<file path="config.mk">
export PLATFORM = ihp-sg13g2
export DESIGN_NAME = flash_loader
export DESIGN_NICKNAME = d
export VERILOG_FILES = /design/src/rtl/flash_pkg.sv /design/src/rtl/flash_loader_spi_bit_engine.sv /design/src/rtl/flash_loader.sv
export SDC_FILE = /design/constraint.sdc
export NUM_CORES = 1
export LEC_CHECK = 0
export ABC_AREA = 1
export BUFFER_PORTS_ARGS = -buffer_cell sg13g2_buf_2
export CAP_MARGIN = 25
export CORE_AREA = 22 22 229 191
export CTS_BUF_LIST = sg13g2_buf_4 sg13g2_buf_8
export DETAILED_ROUTE_END_ITERATION = 10
export DIE_AREA = 0 0 251 213
export GPL_ROUTABILITY_DRIVEN = 0
export GPL_TIMING_DRIVEN = 0
export PLACE_DENSITY_LB_ADDON = 0.25
export SYNTH_ARGS = -nofsm -noshare
export SYNTH_HDL_FRONTEND = slang
export SYNTH_HIERARCHICAL = 1
export SYNTH_SLANG_ARGS = --single-unit
</file>
<file path="constraint.sdc">
create_clock -name clk -period 4.6 [get_ports clk]
set_clock_uncertainty 0.2 [all_clocks]
set_input_delay 0.46 -clock clk [delete_from_list [all_inputs] [get_ports clk]]
set_output_delay 0.46 -clock clk [all_outputs]
set_load 0.05 [all_outputs]
</file>
<file path="src/rtl/flash_pkg.sv">
// Shared constants, state encoding and byte-packing helper for the SPI flash boot loader.
package flash_pkg;

  localparam logic [7:0] FlashReadCommand     = 8'h03;
  localparam int         FlashAddressBitWidth = 24;
  localparam int         FlashWordBitWidth    = 32;
  localparam int         BitIndexBitWidth     = $clog2(FlashWordBitWidth);

  // Each SPI bit spends the first half of this many clk cycles low, the second half high.
  localparam int SpiClkPerBit     = 2;
  localparam int SpiPhaseBitWidth = (SpiClkPerBit > 1) ? $clog2(SpiClkPerBit) : 1;

  typedef enum logic [2:0] {
    Idle,
    SendCommand,
    SendAddress,
    ReceiveData,
    WaitWrite,
    Finish
  } loader_state_e;

  // Bytes arrive first-byte-in-MSBs; the RAM wants the first byte in [7:0].
  function automatic logic [FlashWordBitWidth-1:0] pack_le(
    input logic [FlashWordBitWidth-1:0] msb_first
  );
    return {msb_first[7:0], msb_first[15:8], msb_first[23:16], msb_first[31:24]};
  endfunction

endpackage

</file>
<file path="src/rtl/flash_loader_spi_bit_engine.sv">
// SPI mode-0 style bit engine: phase toggle, shared in/out shift register and bit counter.
module spi_bit_engine
  import flash_pkg::*;
(
  input  logic                          clk,
  input  logic                          rst_n,
  input  logic                          load,
  input  logic [FlashWordBitWidth-1:0]  load_data,
  input  logic                          run,
  input  logic                          hold,
  input  logic                          shift_out,
  input  logic                          miso,
  output logic                          sclk,
  output logic                          mosi,
  output logic                          bit_done,
  output logic [BitIndexBitWidth-1:0]   bit_index,
  output logic [FlashWordBitWidth-1:0]  rx_word
);

  logic [SpiPhaseBitWidth-1:0]    phase;
  logic [FlashWordBitWidth-2:0]   shift_q;
  logic                           last_phase;
  logic                           last_bit;

  assign last_phase = (int'(phase) == SpiClkPerBit - 1);
  assign last_bit   = (bit_index == BitIndexBitWidth'(FlashWordBitWidth - 1));
  assign bit_done   = run && !hold && last_phase;
  assign rx_word    = {shift_q, miso};

  always_ff @(posedge clk or negedge rst_n) begin
    if (!rst_n) begin
      phase     <= '0;
      bit_index <= '0;
      sclk      <= 1'b0;
      mosi      <= 1'b0;
    end else if (load) begin
      // The MSB goes straight to the pin so it is valid for the very first low phase.
      phase     <= '0;
      bit_index <= '0;
      sclk      <= 1'b0;
      mosi      <= shift_out & load_data[FlashWordBitWidth-1];
    end else if (!run || hold) begin
      phase <= '0;
      sclk  <= 1'b0;
      mosi  <= 1'b0;
    end else if (bit_done) begin
      phase     <= '0;
      sclk      <= 1'b0;
      bit_index <= bit_index + 1'b1;
      mosi      <= shift_out && !last_bit && shift_q[FlashWordBitWidth-2];
    end else begin
      phase <= phase + 1'b1;
      sclk  <= (int'(phase) + 1 >= SpiClkPerBit / 2);
    end
  end

  // Outgoing bits leave from the top while sampled miso bits enter at the bottom.
  always_ff @(posedge clk) begin
    if (load) begin
      shift_q <= load_data[FlashWordBitWidth-2:0];
    end else if (bit_done) begin
      shift_q <= {shift_q[FlashWordBitWidth-3:0], miso};
    end
  end

endmodule

</file>
<file path="src/rtl/flash_loader.sv">
// Boot loader: streams a block of SPI flash into word-addressed RAM over a valid/ready port.
module flash_loader
  import flash_pkg::*;
#(
  parameter int         CountBitWidth = 16,
  parameter logic [7:0] ReadCommand   = FlashReadCommand
) (
  input  logic                             rst_n,
  input  logic                             clk,
  input  logic                             start,
  input  logic [FlashAddressBitWidth-1:0]  flash_address,
  input  logic [CountBitWidth-1:0]         word_count,
  output logic                             busy,
  output logic                             done,
  output logic                             flash_clk,
  output logic                             flash_cs,
  output logic                             flash_mosi,
  input  logic                             flash_miso,
  output logic                             wr_valid,
  input  logic                             wr_ready,
  output logic [FlashWordBitWidth-1:0]     wr_data,
  output logic [CountBitWidth-1:0]         wr_index
);

  localparam logic [BitIndexBitWidth-1:0] CommandLastBit = BitIndexBitWidth'(7);
  localparam logic [BitIndexBitWidth-1:0] WordLastBit    = BitIndexBitWidth'(FlashWordBitWidth - 1);

  loader_state_e                  state;
  logic [CountBitWidth-1:0]       count_q;
  logic                           start_accept;
  logic                           eng_run;
  logic                           eng_hold;
  logic                           eng_shift_out;
  logic                           bit_done;
  logic [BitIndexBitWidth-1:0]    bit_index;
  logic [FlashWordBitWidth-1:0]   rx_word;

  assign start_accept  = (state == Idle) && start && (word_count != '0);
  assign eng_run       = state inside {SendCommand, SendAddress, ReceiveData, WaitWrite};
  assign eng_hold      = (state == WaitWrite);
  assign eng_shift_out = state inside {Idle, SendCommand, SendAddress};

  spi_bit_engine u_spi_bit_engine (
    .clk       (clk),
    .rst_n     (rst_n),
    .load      (start_accept),
    .load_data ({ReadCommand, flash_address}),
    .run       (eng_run),
    .hold      (eng_hold),
    .shift_out (eng_shift_out),
    .miso      (flash_miso),
    .sclk      (flash_clk),
    .mosi      (flash_mosi),
    .bit_done  (bit_done),
    .bit_index (bit_index),
    .rx_word   (rx_word)
  );

  always_ff @(posedge clk or negedge rst_n) begin
    if (!rst_n) begin
      state    <= Idle;
      busy     <= 1'b0;
      done     <= 1'b0;
      flash_cs <= 1'b1;
      wr_valid <= 1'b0;
      wr_data  <= '0;
      wr_index <= '0;
      count_q  <= '0;
    end else begin
      done <= 1'b0;
      case (state)
        Idle: begin
          if (start) begin
            if (word_count != '0) begin
              count_q  <= word_count;
              wr_index <= '0;
              busy     <= 1'b1;
              flash_cs <= 1'b0;
              state    <= SendCommand;
            end else begin
              done <= 1'b1;
            end
          end
        end
        SendCommand: begin
          if (bit_done && bit_index == CommandLastBit) begin
            state <= SendAddress;
          end
        end
        SendAddress: begin
          // The bit counter keeps running across command and address: 32 bits in total.
          if (bit_done && bit_index == WordLastBit) begin
            state <= ReceiveData;
          end
        end
        ReceiveData: begin
          if (bit_done && bit_index == WordLastBit) begin
            wr_valid <= 1'b1;
            wr_data  <= pack_le(rx_word);
            state    <= WaitWrite;
          end
        end
        WaitWrite: begin
          // flash_clk is parked low here, so the flash keeps the next bit on miso.
          if (wr_ready) begin
            wr_valid <= 1'b0;
            if (wr_index == count_q - CountBitWidth'(1)) begin
              flash_cs <= 1'b1;
              state    <= Finish;
            end else begin
              wr_index <= wr_index + CountBitWidth'(1);
              state    <= ReceiveData;
            end
          end
        end
        Finish: begin
          busy  <= 1'b0;
          done  <= 1'b1;
          state <= Idle;
        end
        default: begin
          flash_cs <= 1'b1;
          busy     <= 1'b0;
          wr_valid <= 1'b0;
          state    <= Idle;
        end
      endcase
    end
  end

endmodule

</file>
==> summary.txt, run 1 <==
Floorplan
  – Io pins: 99
  – Cell Rows: 44
  – Core footprint: 0.03441 mm2
  – # Taps: 0
  – Starting Density: 0.2936
  – Die ar.: 0.05346 mm2
  – Chip width: 251 um
  – Die Y: 213 um

Routing
  – Final wirelength: 22,370 um
  – Wire per inst: 27.25 um
  – Vias per inst: 5.566
  – DRC viols: 0
  – TritonRoute pass-1 iters: 4
  – Routed Antenna Nets: 0
  – Routed vias: 4,570
  – Detailed Route Iter0 Violations: 132

Placement
  – Post-DP HPWL: 17,870 um
  – # port buffers: 98
  – Placement Setup Slack: 1.466 ns
  – Post-Place Cell Area: 0.01153 mm2

Yosys
  – Yosys warning count: 4
  – Synthesized instance count: 629
  – Post-Syn Area: 0.01010 mm2
  – Seq cells post-synth: 109
  – Avg Cell Area, Syn: 16.06 um2
  – Post-synthesis sequential area ratio: 0.5286
  – Yosys cell types: 33

CTS
  – Post-CTS setup buffers: 0
  – CTS Buffer Depth: 2
  – H-tree depth: 4
  – Post-CTS Resized: 0
  – Clk root buf: buf_8
  – Clock transition at path regs: 0.03 ns
  – Clock Latency Late Sink: 0.24 ns
  – Post-CTS Hold Buffers: 0
  – CTS tree: done
  – CTS buffer count: 17
  – Sinks on Clock Net: 109

Finish
  – Commonest non-fill, non-tap cell in the layout: dfrbpq_1
  – Post-layout instance area: 0.01195 mm2
  – Ant diodes: 0
  – Nets: 865
  – Leading cell types in the layout, fill and taps excluded: dfrbpq_1, buf_2, nand2_1, inv_1, nor2_1
  – Share of layout cells above drive strength 1: 0.1985
  – Area Growth Syn to Fin: 18.25%

STA
  – Fin. Hold Viols: 0
  – Slew Limit Fails: 0
  – Max-slew headroom: 0.8314
  – Worst slew pin tran: 0.4226 ns
  – Final setup TNS: 0 ns
  – Final setup margin: 1.576 ns
  – Max-fanout violation count: 1
  – Tmin final: 3.024 ns
  – Max Fclk: 330.7 MHz
  – Period utilization: 0.6574
  – Fin Hold WS: 0.09351 ns
  – Final setup vio count: 0
  – RSZ-0062 raised after global routing: no

Pwr
  – Pwr/cell area: 152.4 mW/mm2
  – Final Total Pwr: 1.821 mW
  – Peak supply drop: 0.002253 V
  – Leak Pwr: 1451 nW

Setup path
  – FF-to-FF Start: state[0]
  – Worst Setup End Kind: flop
  – CP Launch Type: flop
  – Worst Path Arrival: 2.94 ns
  – R2R cell count: 14
  – Max FO, Critical Path: 8
  – Crit Path Category: flop to flop
  – Worst EP required: 4.52 ns
  – RR Endpoint: wr_data[3]
  – Flop2flop setup slack: 1.58 ns

Global routing
  – Overall overflow remaining after global route: 0
  – Number of global-route vias before repair: 5,018
  – Number of antenna violations at the first check in global routing: 0
  – First-pass GRT wire length: 33,600 um
  – GR Util All Layers: 0.05642
  – Largest net degree at the start of global routing: 17

Min path
  – Hold Path End: flash_cs
  – Min-delay src: flash_cs
  – Hold/Removal Path Class: flop to flop
  – Worst hold stages: 2

Run
  – MaxCap Viol Count: 0

Status
  – Status: finished, violations left
  – Failing checks: max-fanout violations
[worst max-delay path, cell delays in order (launching register included)]
cell and delay (ns):
dfrbpq_1 0.26, nor2_1 0.10, inv_1 0.11, nor2_2 0.08, buf_1 0.18, nor3_2 0.40, buf_8 0.17, buf_1 0.18
and4_1 0.22, nand3_1 0.07, inv_1 0.05, nand2_1 0.25, buf_1 0.19, buf_1 0.25, mux2_1 0.19
[final cells by class]
cell class | instances | area, um2
Fill cell | 2286 | 22460
Sequential cell | 109 | 5340
Multi-Input combinational cell | 416 | 4050
Timing Repair Buffer | 136 | 1165
Inverter | 75 | 415.5
Clock buffer | 17 | 401.0
Tie cell | 39 | 283.0
Buffer | 26 | 275.8
Clock inverter | 3 | 16.33
[through the flow]
step	utilization	cells
after floorplan	-	665
after global placement	0.3270	763
after detailed placement	0.3351	801
after CTS	0.3472	821
after global routing	0.3472	821
final	0.3472	821
[flip-flops by register name (all words and copies together) (netlist names)]
name,cells
count_q,16
wr_index,16
u_spi_bit_engine/shift_q,31
flash_cs,1
wr_valid,1
u_spi_bit_engine/last_phase,1
done,1
wr_data,32
u_spi_bit_engine/mosi,1
busy,1
state,3
u_spi_bit_engine/bit_index,5
[how the worst max path moves through the flow]
| stage | startpoint | endpoint | slack (ns) |
|---|---|---|---|
| 3_3_place_gp | word_count[2] | u_spi_bit_engine/shift_q[10] | 1.85 |
| 4_1_cts | state[0] | wr_data[10] | 1.45 |
| 6_report | state[0] | wr_data[3] | 1.58 |
| 3_5_place_dp | state[0] | wr_data[7] | 1.47 |
| 5_1_grt | state[0] | wr_data[7] | 1.25 |
| 2_1_floorplan | wr_index[0] | wr_index[15] | 2.40 |
[power breakdown]
part           switching [mW]  internal, mW
Clock                   0.240         0.272
Combinational          0.0272        0.0167
Sequential            0.00337          1.26
[per-layer routing]
| layer | vias up | share of wire | wire (um) | global-route usage |
|---|---|---|---|---|
| Metal4 | 0 | 0.010 | 224 | 0 |
| Metal1 | 2490 | - | - | - |
| Metal5 | - | 0 | 0 | 0 |
| Metal2 | 2045 | 0.50 | 11120 | 0.1241 |
| Metal3 | 35 | 0.49 | 11030 | 0.1033 |
[logic make-up after synthesis]
kind of cell    Yosys count  share of synthesized area
simple gates            277                     0.2306
flops                   109                     0.5286
buf+inv                 101                    0.06843
compound gates           90                    0.08718
mux                      35                    0.06287
xor+xnor                 14                    0.02012
other cells               3                   0.002155
[Yosys cell counts (all sizes together)]
master,count,area share
nand2,124,0.097
dfrbpq,109,0.53
inv,75,0.041
nor2,66,0.050
o21ai,52,0.047
nand3,36,0.032
mux2,35,0.063
a22oi,31,0.033
buf,26,0.027
nor3,23,0.024
xnor2,12,0.017
nor2b,11,0.0099
a21oi,5,0.0045
nand2b,5,0.0050
nand4,5,0.0054
nor4,4,0.0043
tiehi,2,0.0014
xor2,2,0.0029
a21o,1,0.0013
a221oi,1,0.0014
and2,1,0.00090
and4,1,0.0014
nand3b,1,0.0013
tielo,1,0.00072
Power figures use the tool's default switching activity.
==> run 2, diff against run 1 <==
--- a/config.mk
+++ b/config.mk
@@ -5,13 +5,13 @@
 export SDC_FILE = /design/constraint.sdc
 export NUM_CORES = 1
 export LEC_CHECK = 0
-export ABC_AREA = 1
+export ABC_AREA = 0
 export BUFFER_PORTS_ARGS = -buffer_cell sg13g2_buf_2
 export CAP_MARGIN = 25
-export CORE_AREA = 22 22 229 191
+export CORE_AREA = 22 22 233 194
 export CTS_BUF_LIST = sg13g2_buf_4 sg13g2_buf_8
 export DETAILED_ROUTE_END_ITERATION = 10
-export DIE_AREA = 0 0 251 213
+export DIE_AREA = 0 0 255 216
 export GPL_ROUTABILITY_DRIVEN = 0
 export GPL_TIMING_DRIVEN = 0
 export PLACE_DENSITY_LB_ADDON = 0.25
==> constraint.sdc (replaced) <==
create_clock -name clk -period 2.5 [get_ports clk]
set_clock_uncertainty 0.2 [all_clocks]
set_input_delay 0.25 -clock clk [delete_from_list [all_inputs] [get_ports clk]]
set_output_delay 0.25 -clock clk [all_outputs]
set_load 0.05 [all_outputs]
==> run 2 against run 1 <==
Net effect:
- the run still ends with max-fanout violations unresolved
- worst setup slack got worse by 1.4 ns
- hold slack got worse by 0.074 ns
- count of clock-buffer cells in the layout did not move
- total power rose to 2.9 times the previous value
- combinational power rose to 29 times the previous value
- clock power rose by 83%
- final area rose by 11%
- global-route usage rose by 0.18 points
- cell count rose by 2.4%
- critical path depth rose by 4
- sequential power rose by 150%
- critical path type unchanged
==> summary.txt, run 2 <==
Yosys
  – Avg Cell Area, Syn: 17.55 um2
  – Post-synthesis sequential area ratio: 0.5045
  – Top cells by area, synth: dfrbpq_1, mux2_1, nand2_1
  – Top post-synthesis cells by count: dfrbpq_1, nand2_1, mux2_1
  – Yosys cell types: 36
  – Count leader, synth: dfrbpq_1
  – Main flop type after synthesis: dfrbpq_1
  – Post-synth top area share: 0.5045
  – Synthesized instance count: 603
  – Yosys warning count: 4
  – Synth area leader: dfrbpq_1
  – Seq cells post-synth: 109
  – Post-Syn Area: 0.01059 mm2

Global routing
  – First-pass GRT wire length: 36,460 um
  – GR Util All Layers: 0.05823
  – Overall overflow remaining after global route: 0
  – Number of antenna violations at the first check in global routing: 0
  – Number of global-route vias before repair: 5,237
  – Largest net degree at the start of global routing: 17

STA
  – Max-slew headroom: 0.8827
  – RSZ-0062 raised after global routing: no
  – Max Fclk: 423.9 MHz
  – Slew Limit Fails: 0
  – Period utilization: 0.9436
  – Final setup TNS: 0 ns
  – Final setup margin: 0.1410 ns
  – Worst slew pin tran: 0.2940 ns
  – Tmin final: 2.359 ns
  – Final setup vio count: 0
  – Fin. Hold Viols: 0
  – Max-fanout violation count: 1

Min path
  – Hold/Removal Path Class: primary input to flop
  – Min-delay src: word_count[6]

Routing
  – TritonRoute pass-1 iters: 4
  – Routed Antenna Nets: 0
  – Detailed Route Iter0 Violations: 218
  – Final wirelength: 24,270 um
  – DRC viols: 0
  – Vias per inst: 5.778
  – Routed vias: 4,859
  – Wire per inst: 28.85 um

Finish
  – Largest Register: wr_data
  – Non-filler cells, final: 841
  – Commonest non-fill, non-tap cell in the layout: dfrbpq_1
  – Leading cell types in the layout, fill and taps excluded: dfrbpq_1, buf_2, nand2_1, buf_1, inv_1
  – Max reg flops: 32
  – Largest regs: wr_data x32, u_spi_bit_engine/shift_q x31
  – Nets: 885
  – Area Growth Syn to Fin: 24.79%
  – Post-layout instance area: 0.01321 mm2
  – Share of layout cells above drive strength 1: 0.2021
  – Ant diodes: 0

CTS
  – CTS buffer count: 17
  – CTS tree: done
  – Sinks on Clock Net: 109
  – Clk root buf: buf_8
  – Clock transition at path regs: 0.04 ns
  – CTS Buffer Depth: 2
  – Clock Latency Late Sink: 0.24 ns
  – H-tree depth: 4

Placement
  – # port buffers: 98
  – Post-DP HPWL: 18,770 um
  – Dpl cells: 781
  – Placement Setup Slack: -0.8885 ns
  – Post-Place Cell Area: 0.01205 mm2

Floorplan
  – Chip width: 255 um
  – Die Y: 216 um
  – Cell Rows: 45
  – Starting Density: 0.2953
  – Core footprint: 0.03584 mm2
  – Io pins: 99
  – Die ar.: 0.05508 mm2
  – # Taps: 0

Setup path
  – Max incr delay on CP: 0.18 ns
  – Worst Setup End Kind: flop
  – FF-to-FF Start: state[0]
  – Slowest cell on crit path: nand4_1
  – Worst EP required: 2.42 ns
  – Max FO, Critical Path: 8
  – Worst Path Buf+Inv: 12
  – CP top delay family: buffers and inverters
  – Most frequent CP cell: buf_8
  – CP Launch Type: flop
  – CP startpoint: state[0]
  – Worst Path Arrival: 2.28 ns
  – Crit Path Category: flop to flop
  – Crit-path cells: buf_1 -> buf_4 -> nor2_2 -> nand2_2 -> inv_2 -> buf_2 -> buf_4 -> nand3b_1 -> buf_8 -> buf_8 -> inv_16 -> buf_16 -> nand4_1 -> nor2_2 -> buf_8 -> buf_4 -> buf_8 -> mux2_1

Pwr
  – Leak Pwr: 1483 nW
  – Pwr/cell area: 405.9 mW/mm2
  – Final Total Pwr: 5.361 mW
  – Peak supply drop: 0.007938 V

Status
  – Failing checks: max-fanout violations
  – Status: finished, violations left

Run
  – MaxCap Viol Count: 0
[run 2: cell count changes in the layout (fill, tap and decap cells not counted), sizes merged, moves of 8 or more]
| cell | previous run | this run |
|---|---|---|
| nand2 | 124 | 68 |
| a21oi | 5 | 46 |
| nor4 | 4 | 18 |
| nand3 | 36 | 13 |
| a22oi | 31 | 45 |
| mux2 | 35 | 52 |
| nor3 | 23 | 15 |
| buf | 179 | 215 |
| o21ai | 52 | 16 |
| inv | 78 | 55 |
| dlygate4sd3 | 0 | 32 |
| nor2 | 66 | 32 |
[run 2: path summary, 6_finish.rpt]
kind | endpoint | slack [ns] | cells past startpoint
min in group asynchronous | wr_data[7] | 0.25 | 2
hold / removal | count_q[6] | 0.02 | 2
max in group asynchronous | wr_data[26] | 1.25 | 4
hold reg to reg | busy | 0.09 | 2
setup reg to reg | wr_data[3] | 0.14 | 18
setup / recovery | wr_data[3] | 0.14 | 18
[run 2: what timing repair did]
| item | in CTS | in global routing |
|---|---|---|
| hold buffers | 31 | 1 |
| hold endpoints to repair | 30 | 1 |
| pin swaps | 1 | 3 |
| endpoints found under the setup margin | 79 | 58 |
| gates resized for setup | 22 | 11 |
| setup buffers | 2 | 6 |
[run 2: per-layer routing]
layer   vias to the layer above  GRT usage  routed length [um]
Metal5                        -          0                   1
Metal4                        2          0                 279
Metal3                       53     0.1012               11240
Metal2                     2197     0.1346               12740
Metal1                     2607          -                   -
[run 2: stage by stage]
| stage | utilization | hold WS [ns] |
|---|---|---|
| 4_1_cts | 0.3651 | 0.001290 |
| 3_5_place_dp | 0.3363 | 0.08638 |
| 3_3_place_gp | 0.3274 | 0.08138 |
| 2_1_floorplan | - | 0.07927 |
| 5_1_grt | 0.3685 | 0.0004048 |
| 6_report | 0.3685 | 0.01968 |
[run 2: power breakdown]
part	internal, mW	switching, mW	total (mW)
Combinational	0.635	0.658	1.29
Clock	0.500	0.436	0.937
Sequential	2.92	0.213	3.13
[run 2: cell families after synthesis]
kind of cell              count (synthesis)  share of synthesized area
AOI/OAI and AO/OA                       117                     0.1166
xor gates and xnor gates                 21                    0.02880
buffers and inverters                   100                    0.08640
DFF                                     109                     0.5045
muxes                                    52                    0.08915
other                                     3                   0.002057
and+or+nand+nor                         201                     0.1725
[run 2: final cells by class]
cell class / instances / area (um2)
Multi-Input combinational cell: 391 / 4333
Timing Repair Buffer: 182 / 1880
Buffer: 48 / 642.3
Inverter: 52 / 313.9
Clock inverter: 3 / 16.33
Fill cell: 2327 / 22630
Sequential cell: 109 / 5340
Tie cell: 39 / 283.0
Clock buffer: 17 / 401.0
==> run 3, diff against run 2 <==
--- a/config.mk
+++ b/config.mk
@@ -5,13 +5,13 @@
 export SDC_FILE = /design/constraint.sdc
 export NUM_CORES = 1
 export LEC_CHECK = 0
-export ABC_AREA = 0
+export ABC_AREA = 1
 export BUFFER_PORTS_ARGS = -buffer_cell sg13g2_buf_2
 export CAP_MARGIN = 25
-export CORE_AREA = 22 22 233 194
+export CORE_AREA = 22 22 229 191
 export CTS_BUF_LIST = sg13g2_buf_4 sg13g2_buf_8
 export DETAILED_ROUTE_END_ITERATION = 10
-export DIE_AREA = 0 0 255 216
+export DIE_AREA = 0 0 251 213
 export GPL_ROUTABILITY_DRIVEN = 0
 export GPL_TIMING_DRIVEN = 0
 export PLACE_DENSITY_LB_ADDON = 0.25
==> run 3 against run 2 <==
Net effect:
- the flow still finishes with violations (max-fanout violations)
- sequential share of layout area grew 2.2 points
- utilization shrank 0.39 points
- wire length down 5.6%
- critical path type unchanged
- highest routed layer is now Metal4
==> summary.txt, run 3 (same netlist as run 1, synthesis figures left out) <==
Floorplan
  – Starting Density: 0.2936
  – Die Y: 213 um
  – Die ar.: 0.05346 mm2
  – # Taps: 0
  – Chip width: 251 um
  – Core footprint: 0.03441 mm2
  – Cell Rows: 44
  – Io pins: 99

CTS
  – Clk root buf: buf_8
  – Sinks on Clock Net: 109
  – CTS buffer count: 17
  – Clock Latency Late Sink: 0.24 ns
  – CTS tree: done
  – H-tree depth: 4
  – Clock transition at path regs: 0.04 ns
  – CTS Buffer Depth: 2

Global routing
  – First-pass GRT wire length: 34,140 um
  – Largest net degree at the start of global routing: 17
  – Number of global-route vias before repair: 5,130
  – GR Util All Layers: 0.05720
  – Number of antenna violations at the first check in global routing: 0
  – Overall overflow remaining after global route: 0

STA
  – Max-fanout violation count: 1
  – Slew Limit Fails: 0
  – Max-slew headroom: 0.8857
  – Fin Hold WS: 0.01976 ns
  – Tmin final: 2.378 ns
  – Fin. Hold Viols: 0
  – Period utilization: 0.9512
  – Worst slew pin tran: 0.2865 ns
  – Max Fclk: 420.5 MHz
  – Final setup vio count: 0

Setup path
  – Max FO, Critical Path: 8
  – CP Launch Type: flop
  – Worst EP required: 2.42 ns
  – Crit Path Category: flop to flop
  – Worst Setup End Kind: flop
  – Worst Path Arrival: 2.30 ns

Finish
  – Filler instances: 2,262
  – Share of layout cells above drive strength 1: 0.2164
  – Max reg flops: 32
  – Area Growth Syn to Fin: 24.19%
  – Post-layout instance area: 0.01255 mm2
  – Commonest non-fill, non-tap cell in the layout: buf_2
  – Ant diodes: 0
  – Leading cell types in the layout, fill and taps excluded: buf_2, dfrbpq_1, nand2_1, inv_1, nor2_1
  – Largest Register: wr_data
  – Largest regs: wr_data x32, u_spi_bit_engine/shift_q x31
  – Nets: 908

Run
  – MaxCap Viol Count: 0

Routing
  – TritonRoute pass-1 iters: 4
  – Routed vias: 4,751
  – Detailed Route Iter0 Violations: 202
  – Routed Antenna Nets: 0
  – Wire per inst: 26.50 um
  – DRC viols: 0
  – Final wirelength: 22,900 um
  – Vias per inst: 5.499

Status
  – Status: finished, violations left
  – Failing checks: max-fanout violations

Pwr
  – Peak supply drop: 0.004145 V
  – Pwr/cell area: 268.6 mW/mm2
  – Leak Pwr: 1422 nW
  – Final Total Pwr: 3.370 mW

Placement
  – Post-DP HPWL: 17,870 um
  – Post-Place Cell Area: 0.01153 mm2
  – # port buffers: 98

Min path
  – Hold/Removal Path Class: primary input to flop
## run 3: cell types whose count changed in the layout (fill, tap and decap cells not counted), moves of 14 or more
cell	before	now
nand2_1	67	101
a21oi_1	36	5
nand2_2	1	23
inv_1	53	76
nor2_1	30	58
o21ai_1	16	52
nand3_1	13	36
a22oi_1	45	31
mux2_1	52	35
## run 3: critical path: stages, from the launching register on
cell and delay (ns):
dfrbpq_2 0.21, nor2_2 0.08, nand4_1 0.18, nor3_2 0.16, buf_1 0.10, nand4_1 0.11
buf_4 0.11, nor3_2 0.11, nand4_1 0.18, buf_1 0.12, xnor2_1 0.10, nor2_2 0.07
nand3_1 0.09, buf_4 0.11, nand2_2 0.06, buf_8 0.09, buf_8 0.09, nand2_2 0.05
nand2_2 0.03
## run 3: power by group
| group | total, mW | switching [mW] | internal (mW) |
|---|---|---|---|
| Clock | 0.943 | 0.441 | 0.500 |
| Combinational | 0.102 | 0.0530 | 0.0491 |
| Sequential | 2.32 | 0.00625 | 2.32 |
| Total | 3.37 | 0.501 | 2.87 |
## run 3: area by class of cell
cell class	count	area (um2)	area share
flip-flops and latches	109	5345	0.4260
multi-input cells	416	4068	0.3242
repair buffers	179	1740	0.1387
inverters	75	415.5	0.03312
clock buffers	17	401.0	0.03196
tie cells	39	283.0	0.02256
plain buffers	26	277.6	0.02213
clock inverters	3	16.33	0.001302
## run 3: path summary, 6_finish.rpt
check | start | to | slack, ns | depth (start not counted)
max in group asynchronous | rst_n | state[0] | 1.16 | 5
min in group asynchronous | rst_n | state[2] | 0.35 | 3
setup / recovery | count_q[1] | wr_index[8] | 0.12 | 18
hold / removal | word_count[13] | count_q[13] | 0.02 | 3
hold reg to reg | flash_cs | flash_cs | 0.09 | 2
setup reg to reg | count_q[1] | wr_index[8] | 0.12 | 18
## run 3: what timing repair did
item	CTS	global route
gates cloned	0	0
gates resized for setup	7	19
hold endpoints to repair	19	3
pin swaps	3	7
hold buffers	19	3
setup buffers	6	15
setup endpoints to repair	66	59
## run 3: per-stage QoR
step,std cells,setup slack (ns),utilization,TNS [ns]
global route,864,-0.05990,0.3646,-0.4169
floorplan,665,0.3012,-,0
global placement,763,-0.2340,0.3270,-5.759
CTS,846,0.01526,0.3584,0
finish,864,0.1220,0.3646,0
detailed placement,801,-0.6339,0.3351,-21.12
## run 3: per-layer routing
layer   track usage  share of wire  up-vias  wire length (um)
Metal1            -              -     2574                 -
Metal2       0.1259           0.50     2144             11530
Metal3       0.1046           0.49       33             11190
Metal4            0         0.0076        0               173
Metal5            0              0        -                 0
